### config.mk
export PLATFORM = ihp-sg13g2
export DESIGN_NAME = pdp1_shrot_unit
export DESIGN_NICKNAME = d
export VERILOG_FILES = /design/src/rtl/pdp1_shrot_unit.sv
export SDC_FILE = /design/constraint.sdc
export NUM_CORES = 1
export LEC_CHECK = 0
export BUFFER_PORTS_ARGS = -buffer_cell sg13g2_buf_2
export CELL_PAD_IN_SITES_DETAIL_PLACEMENT = 0
export CELL_PAD_IN_SITES_GLOBAL_PLACEMENT = 1
export CORE_AREA = 25 25 151 154
export CTS_BUF_LIST = sg13g2_buf_4
export DETAILED_ROUTE_END_ITERATION = 8
export DIE_AREA = 0 0 176 179
export PLACE_DENSITY = 0.76
export SLEW_MARGIN = 20
export SYNTH_ARGS = -nofsm -noshare
export SYNTH_HDL_FRONTEND = slang
export SYNTH_SLANG_ARGS = --single-unit
export TNS_END_PERCENT = 20
### constraint.sdc
create_clock -name clk -period 1.6 [get_ports clk]
set_input_delay 0.16 -clock clk [delete_from_list [all_inputs] [get_ports clk]]
set_output_delay 0.16 -clock clk [all_outputs]
set_load 0.03 [all_outputs]
### src/rtl/pdp1_shrot_unit.sv
// PDP-1 shift/rotate group unit (ral..scr): steps AC, IO or AC||IO one place per clock.
// Define PDP1_SHROT_FAST_EN to apply the whole count in a single barrel step instead.
module pdp1_shrot_unit #(
  parameter int WIDTH = 18,
  parameter int CNT_W = 9,
  parameter int CW    = $clog2(CNT_W + 1)
) (
  input  logic             clk,
  input  logic             rst_n,
  input  logic             start,
  input  logic [1:0]       op_reg,
  input  logic             op_arith,
  input  logic             op_right,
  input  logic [CNT_W-1:0] cnt,
  input  logic [WIDTH-1:0] ac_in,
  input  logic [WIDTH-1:0] io_in,
  output logic [WIDTH-1:0] ac_out,
  output logic [WIDTH-1:0] io_out,
  output logic             busy,
  output logic             done
);

  typedef enum logic [1:0] {IDLE = 2'd0, RUN = 2'd1, DONE = 2'd2} state_t;

  state_t           state, state_nxt;
  logic [WIDTH-1:0] ac_q, ac_nxt, io_q, io_nxt;
  logic [1:0]       reg_q, reg_nxt;
  logic             arith_q, arith_nxt, right_q, right_nxt;
  logic [CW-1:0]    step_q, step_nxt, n_start;
  logic [2*WIDTH-1:0] run_step;

  function automatic logic [CW-1:0] popcount(input logic [CNT_W-1:0] v);
    logic [CW-1:0] c;
    c = '0;
    for (int i = 0; i < CNT_W; i++) c = c + CW'(v[i]);
    return c;
  endfunction

  // Vector MSB is PDP bit 0 (sign); arithmetic shifts keep it and use it as fill.
  function automatic logic [WIDTH-1:0] step_w(input logic [WIDTH-1:0] v,
                                              input logic arith, input logic right);
    logic [WIDTH-1:0] r;
    if (!arith) r = right ? {v[0], v[WIDTH-1:1]} : {v[WIDTH-2:0], v[WIDTH-1]};
    else        r = right ? {v[WIDTH-1], v[WIDTH-1], v[WIDTH-2:1]}
                          : {v[WIDTH-1], v[WIDTH-3:0], v[WIDTH-1]};
    return r;
  endfunction

  function automatic logic [2*WIDTH-1:0] step_2w(input logic [2*WIDTH-1:0] v,
                                                 input logic arith, input logic right);
    logic [2*WIDTH-1:0] r;
    if (!arith) r = right ? {v[0], v[2*WIDTH-1:1]} : {v[2*WIDTH-2:0], v[2*WIDTH-1]};
    else        r = right ? {v[2*WIDTH-1], v[2*WIDTH-1], v[2*WIDTH-2:1]}
                          : {v[2*WIDTH-1], v[2*WIDTH-3:0], v[2*WIDTH-1]};
    return r;
  endfunction

  function automatic logic [2*WIDTH-1:0] step_sel(input logic [WIDTH-1:0] ac,
                                                  input logic [WIDTH-1:0] io,
                                                  input logic [1:0] sel,
                                                  input logic arith, input logic right);
    logic [2*WIDTH-1:0] r;
    r = {ac, io};
    case (sel)
      2'b01:   r[2*WIDTH-1:WIDTH] = step_w(ac, arith, right);
      2'b10:   r[WIDTH-1:0]       = step_w(io, arith, right);
      2'b11:   r                  = step_2w({ac, io}, arith, right);
      default: r                  = {ac, io};
    endcase
    return r;
  endfunction

  // The reserved register select behaves as a zero count.
  assign n_start  = (op_reg == 2'b00) ? '0 : popcount(cnt);
  assign run_step = step_sel(ac_q, io_q, reg_q, arith_q, right_q);

`ifdef PDP1_SHROT_FAST_EN
  logic [2*WIDTH-1:0] fast_res;

  always_comb begin
    fast_res = {ac_in, io_in};
    for (int i = 0; i < CNT_W; i++) begin
      if (CW'(i) < n_start)
        fast_res = step_sel(fast_res[2*WIDTH-1:WIDTH], fast_res[WIDTH-1:0],
                            op_reg, op_arith, op_right);
    end
  end
`endif

  always_comb begin
    state_nxt = state;
    ac_nxt    = ac_q;
    io_nxt    = io_q;
    reg_nxt   = reg_q;
    arith_nxt = arith_q;
    right_nxt = right_q;
    step_nxt  = step_q;
    case (state)
      IDLE: begin
        if (start) begin
          reg_nxt   = op_reg;
          arith_nxt = op_arith;
          right_nxt = op_right;
          step_nxt  = n_start;
`ifdef PDP1_SHROT_FAST_EN
          {ac_nxt, io_nxt} = fast_res;
          state_nxt        = DONE;
`else
          ac_nxt    = ac_in;
          io_nxt    = io_in;
          state_nxt = (n_start == '0) ? DONE : RUN;
`endif
        end
      end
      RUN: begin
        {ac_nxt, io_nxt} = run_step;
        step_nxt         = step_q - 1'b1;
        if (step_q == CW'(1)) state_nxt = DONE;
      end
      DONE:    state_nxt = IDLE;
      default: state_nxt = IDLE;
    endcase
  end

  always_ff @(posedge clk) begin
    if (!rst_n) begin
      state   <= IDLE;
      ac_q    <= '0;
      io_q    <= '0;
      reg_q   <= 2'b00;
      arith_q <= 1'b0;
      right_q <= 1'b0;
      step_q  <= '0;
    end else begin
      state   <= state_nxt;
      ac_q    <= ac_nxt;
      io_q    <= io_nxt;
      reg_q   <= reg_nxt;
      arith_q <= arith_nxt;
      right_q <= right_nxt;
      step_q  <= step_nxt;
    end
  end

  assign ac_out = ac_q;
  assign io_out = io_q;
  assign busy   = (state == RUN);
  assign done   = (state == DONE);

endmodule

==> results.ini, run 1 <==
[floorplanning]
fp.coreArea_um2=15600
die_h_um=179
rows=33
start_util_pct=39.5
io_pins=90
taps=0
die-area_um2=31500
die_x_um=176

[grt]
grt_remaining_overflow=0
antenna_found_initial=0
grt_max_degree=9
first_global_vias=3318
grt_pass1_wl_um=21700
grt_usage_pct=6.05

[yosys]
syn_avg_cell_area_um2=14.0
ys_types=29
seq_area_frac_synth_pct=36.5
yosysWarnings=1
postSynthCellCount=442
synth_area_um2=6170
ys_seq_elements=46
ys_dominant_reg_cell=dfrbpq_1

[finish]
final_nets=646
diodes=0
fin_area_um2=7460
drive_above_1_share_pct=17.7
fillers=997
syn2layout_area_growth_pct=20.9

[critical_path]
cp.arrival_ns=1.24
reg2reg_depth=8
worstSetupPathType=reg -> out
critPathMaxFanout=8
ff2ff_setup_slack_ns=0.28
cp-end-kind=primary output
cp-start-kind=flip-flop
worstPathRequired_ns=1.44

[clocking]
cts_resized=0
cts_buffer_depth=2
clkSinkCount=46
cts_tree=done
htree_levels=3
clkTransAtPathRegs_ns=0.05
cts_buffers=9
ctsHoldBuffers=0
root_buffer=buf_4
clk_latency_ns=0.23
postCtsSetupBuffers=0

[sta]
setup_viol=0
fanout_violations=0
rsz0062_at_grt=false
fin_setup_tns_ns=0
slew_headroom_pct=91.4
timing_hold_violations_final=0
slew_violations=0
worst_pin_slew_ns=0.214
skew_ns=0.00503
fmax_mhz=716
period_minus_slack_ns=1.40
hold_slack_ns=0.121
finalCritPeriodShare_pct=87.3
fin_ws_ns=0.203

[detailed_routing]
drt_iter0_markers=190
via_per_inst=5.58
drc=0
dr_total_vias=3315
post_drt_wl_per_cell_um=23.7
dr.pass1.iters=4
antenna_left=0
wl_um=14100

[hold_path]
hp-class=in -> reg
min_delay_path_depth=2

[placed_design]
placed_area_um2=7320
dpl.hpwl_um=11700
pre_cts_ws_ns=0.135
gp_congestion=0.531
io_buffer_count=89

[pwr]
p_leak_nw=533
power.density_nw_per_um2=437
ir_drop_mv=8.70
fin_total_pwr_w=0.00326

[status]
status=finished clean

[flow_run]
drv_cap=0

power by group:
group / switching [W] / total (W) / internal, W
combinational: 0.000531 / 0.000957 / 0.000427
sequential: 0.000104 / 0.00184 / 0.00174
clock: 0.000254 / 0.000465 / 0.000211
total: 0.000889 / 0.00326 / 0.00237
synth_stat cells (3+ instances only):
cell       n  area [um^2]
a21o_1     8          102
a21oi_1   46          417
a22oi_1    6         65.1
and2_1    14          127
and3_1     3         38.1
buf_1     31          225
buf_4      3         43.5
dfrbpq_1  46         2250
inv_1      8         43.5
mux2_1    44          798
nand2_1   16          116
nand2b_1   3         27.2
nand3_1    7         63.5
nand4_1    3         32.7
nor2_1    85          617
nor2b_1   35          318
nor3_1    40          363
o21ai_1   18          163
or2_1      5         45.4
xnor2_1    7          102
path summary, 6_finish.rpt:
check	from	end
max reg2reg	state[1]	io_out[0]
max	state[0]	busy
min	rst_n	step_q[0]
min reg2reg	io_out[8]	io_out[8]
cell families (layout without fill, tap and decap cells):
| logic type | Yosys count | after routing | synth area share (%) |
|---|---|---|---|
| simple gates | 215 | 215 | 29.3 |
| compound gates | 80 | 80 | 12.6 |
| mux | 46 | 46 | 13.6 |
| flops | 46 | 46 | 36.5 |
| buf+inv | 45 | 152 | 5.73 |
| xor+xnor | 9 | 9 | 2.12 |
| other cells | 1 | 46 | 0.118 |
routing by layer:
| layer | global-route usage [%] | wire length [um] | vias to the layer above |
|---|---|---|---|
| Metal1 | - | - | 1797 |
| Metal2 | 16.3 | 7900 | 1454 |
| Metal3 | 8.85 | 5830 | 64 |
| Metal4 | 0 | 342 | 0 |
| Metal5 | 0 | 0 | - |
placed cells by master (no fill, tap or decap), types with 5 or more instances in the layout:
master | netlist | final
buf_2 | 2 | 93
nor2_1 | 85 | 85
a21oi_1 | 46 | 46
dfrbpq_1 | 46 | 46
tiehi | 1 | 46
mux2_1 | 44 | 44
nor3_1 | 40 | 40
buf_1 | 31 | 40
nor2b_1 | 35 | 35
o21ai_1 | 18 | 18
nand2_1 | 16 | 16
and2_1 | 14 | 14
inv_1 | 8 | 10
buf_4 | 3 | 9
a21o_1 | 8 | 8
xnor2_1 | 7 | 7
nand3_1 | 7 | 7
a22oi_1 | 6 | 6
or2_1 | 5 | 5
area by class of cell:
| class | count | area (um^2) | share of cell area [%] |
|---|---|---|---|
| tie | 46 | 334 | 4.47 |
| clock buffer | 9 | 131 | 1.75 |
| timing repair buffer | 133 | 1130 | 15.2 |
| multi-input combinational | 350 | 3560 | 47.7 |
| sequential | 46 | 2250 | 30.2 |
| inverter | 8 | 43.5 | 0.584 |
| clock inverter | 2 | 10.9 | 0.146 |
critical path, stage by stage, from the launching register on:
cell,delay (ns)
dfrbpq_1,0.26
nand2b_1,0.09
inv_1,0.14
buf_1,0.18
buf_1,0.18
buf_2,0.16
metrics by stage:
step,utilization [%],instances
6_report,47.8,594
5_1_grt,47.8,594
4_1_cts,47.8,594
3_5_place_dp,46.8,583
3_3_place_gp,46.8,583
2_1_floorplan,-,487
flip-flops by register name, summed over array words and instances, names as in the netlist:
signal   cells
step_q       4
io_out      18
state        2
arith_q      1
reg_q        2
right_q      1
ac_out      18
No activity file was read; power rests on OpenSTA's default activity.
==> inputs of run 2 (changes only) <==
==> constraint.sdc (replaced) <==
create_clock -name clk -period 1.45 [get_ports clk]
set_input_delay 0.145 -clock clk [delete_from_list [all_inputs] [get_ports clk]]
set_output_delay 0.145 -clock clk [all_outputs]
set_load 0.03 [all_outputs]
==> results.ini, run 2 (synthesis results as in run 1) <==
[floorplanning]
io_pins=90
die-area_um2=31500
die_h_um=179
start_util_pct=39.5
taps=0
rows=33
die_x_um=176
fp.coreArea_um2=15600

[status]
status=finished clean

[sta]
rsz0062_at_grt=false
timing_hold_violations_final=0
worst_pin_slew_ns=0.214
slew_violations=0
fmax_mhz=783
skew_ns=0.00398
fanout_violations=0
finalCritPeriodShare_pct=88.0
setup_viol=0
period_minus_slack_ns=1.28
slew_headroom_pct=91.5
fin_ws_ns=0.174
fin_setup_tns_ns=0

[finish]
fillers=1008
mostFrequentLayoutCells=96 x buf_2, 85 x nor2_1, 46 x a21oi_1, 46 x dfrbpq_1, 46 x tiehi
syn2layout_area_growth_pct=21.1
final_nets=647
drive_above_1_share_pct=18.2
diodes=0
final_common_cell=buf_2
fin_area_um2=7480
utilization_pct=47.8

[detailed_routing]
antenna_left=0
dr_total_vias=3277
wl_metal3_um=5690
via_per_inst=5.51
drc=0
metal4_length_um=243
wl_metal2_um=7800
post_drt_wl_per_cell_um=23.1
wl_um=13700
drt_iter0_markers=128
dr.pass1.iters=4

[pwr]
p_leak_nw=532
ir_drop_mv=8.11
power.density_nw_per_um2=482

[clocking]
clkSinkCount=46
postCtsSetupBuffers=0
clkTransAtPathRegs_ns=0.04
root_buffer=buf_4
cts_buffers=9
clk_latency_ns=0.23
ctsHoldBuffers=0
cts_resized=0
cts_tree=done
htree_levels=3
cts_buffer_depth=2

[grt]
grt_remaining_overflow=0
grt_usage_pct=5.92
grt_pass1_wl_um=21600
first_global_vias=3318
grt_max_degree=9
antenna_found_initial=0

[flow_run]
drv_cap=0

[critical_path]
crit_path_top_delay_cell=dfrbpq_1
cp-end-kind=flip-flop
path_common_cell=buf_1
critPathMaxFanout=8
worstPathRequired_ns=1.56
cp.arrival_ns=1.39
critPathTopFamily=buffers and inverters
max_stage_delay_ns=0.24
crit_chain=nand2b_1 -> buf_1 -> buf_1 -> buf_1 -> nor2_1 -> nor3_1 -> a21oi_1 -> nor2b_1
cp-start-kind=flip-flop
cp_num_buf_inv=3
worstSetupPathType=reg -> reg

[placed_design]
gp_congestion=0.530
dpl.hpwl_um=11300
placed_area_um2=7330
io_buffer_count=89
pre_cts_ws_ns=0.0169

[hold_path]
hp-class=in -> reg

run 2: cell count changes in the layout (fill, tap and decap cells not counted):
cell / delta
buf_1: -2
buf_2: +3
run 2: where the power goes:
| part | internal (W) | switching, W | total, W |
|---|---|---|---|
| clock network | 0.000233 | 0.000288 | 0.000521 |
| logic | 0.000473 | 0.000577 | 0.00105 |
| registers | 0.00192 | 0.000114 | 0.00203 |
| total | 0.00262 | 0.000980 | 0.00360 |
run 2: stage by stage:
step | hold WS, ns | total power (W) | cells
floorplan | 0.334 | 0.00279 | 487
global placement | 0.322 | 0.00310 | 584
detailed placement | 0.327 | 0.00311 | 584
CTS | 0.106 | 0.00363 | 595
global route | 0.112 | 0.00381 | 595
finish | 0.120 | 0.00360 | 595
run 2: final timing paths:
path | cells past startpoint | start | slack (ns) | to
setup / recovery | 8 | state[1] | 0.17 | ac_out[16]
setup reg to reg | 8 | state[1] | 0.17 | ac_out[16]
hold reg to reg | 2 | io_out[12] | 0.34 | io_out[12]
hold / removal | 3 | rst_n | 0.12 | state[0]
run 2: area by class of cell:
cell class	instances	area (um^2)	area share, %
multi-input combinational	350	3560	47.6
inverter	8	43.5	0.583
clock inverter	2	10.9	0.146
sequential	46	2250	30.1
clock buffer	9	131	1.75
tie	46	334	4.47
timing repair buffer	134	1150	15.3
run 2: layer usage:
metal   part of all wire [%]  global-route usage (%)  vias to the layer above
Metal1                     -                       -                     1796
Metal2                    57                    15.7                     1418
Metal3                    41                    8.80                       63
Metal4                   1.8                       0                        0
Metal5                     0                       0                        -
run 2: worst reg2reg max path: stages, from the launching register on:
cell and delay [ns]:
dfrbpq_1 0.24, nand2b_1 0.10, buf_1 0.13, buf_1 0.19, buf_1 0.20, nor2_1 0.07, nor3_1 0.11, a21oi_1 0.06
nor2b_1 0.06
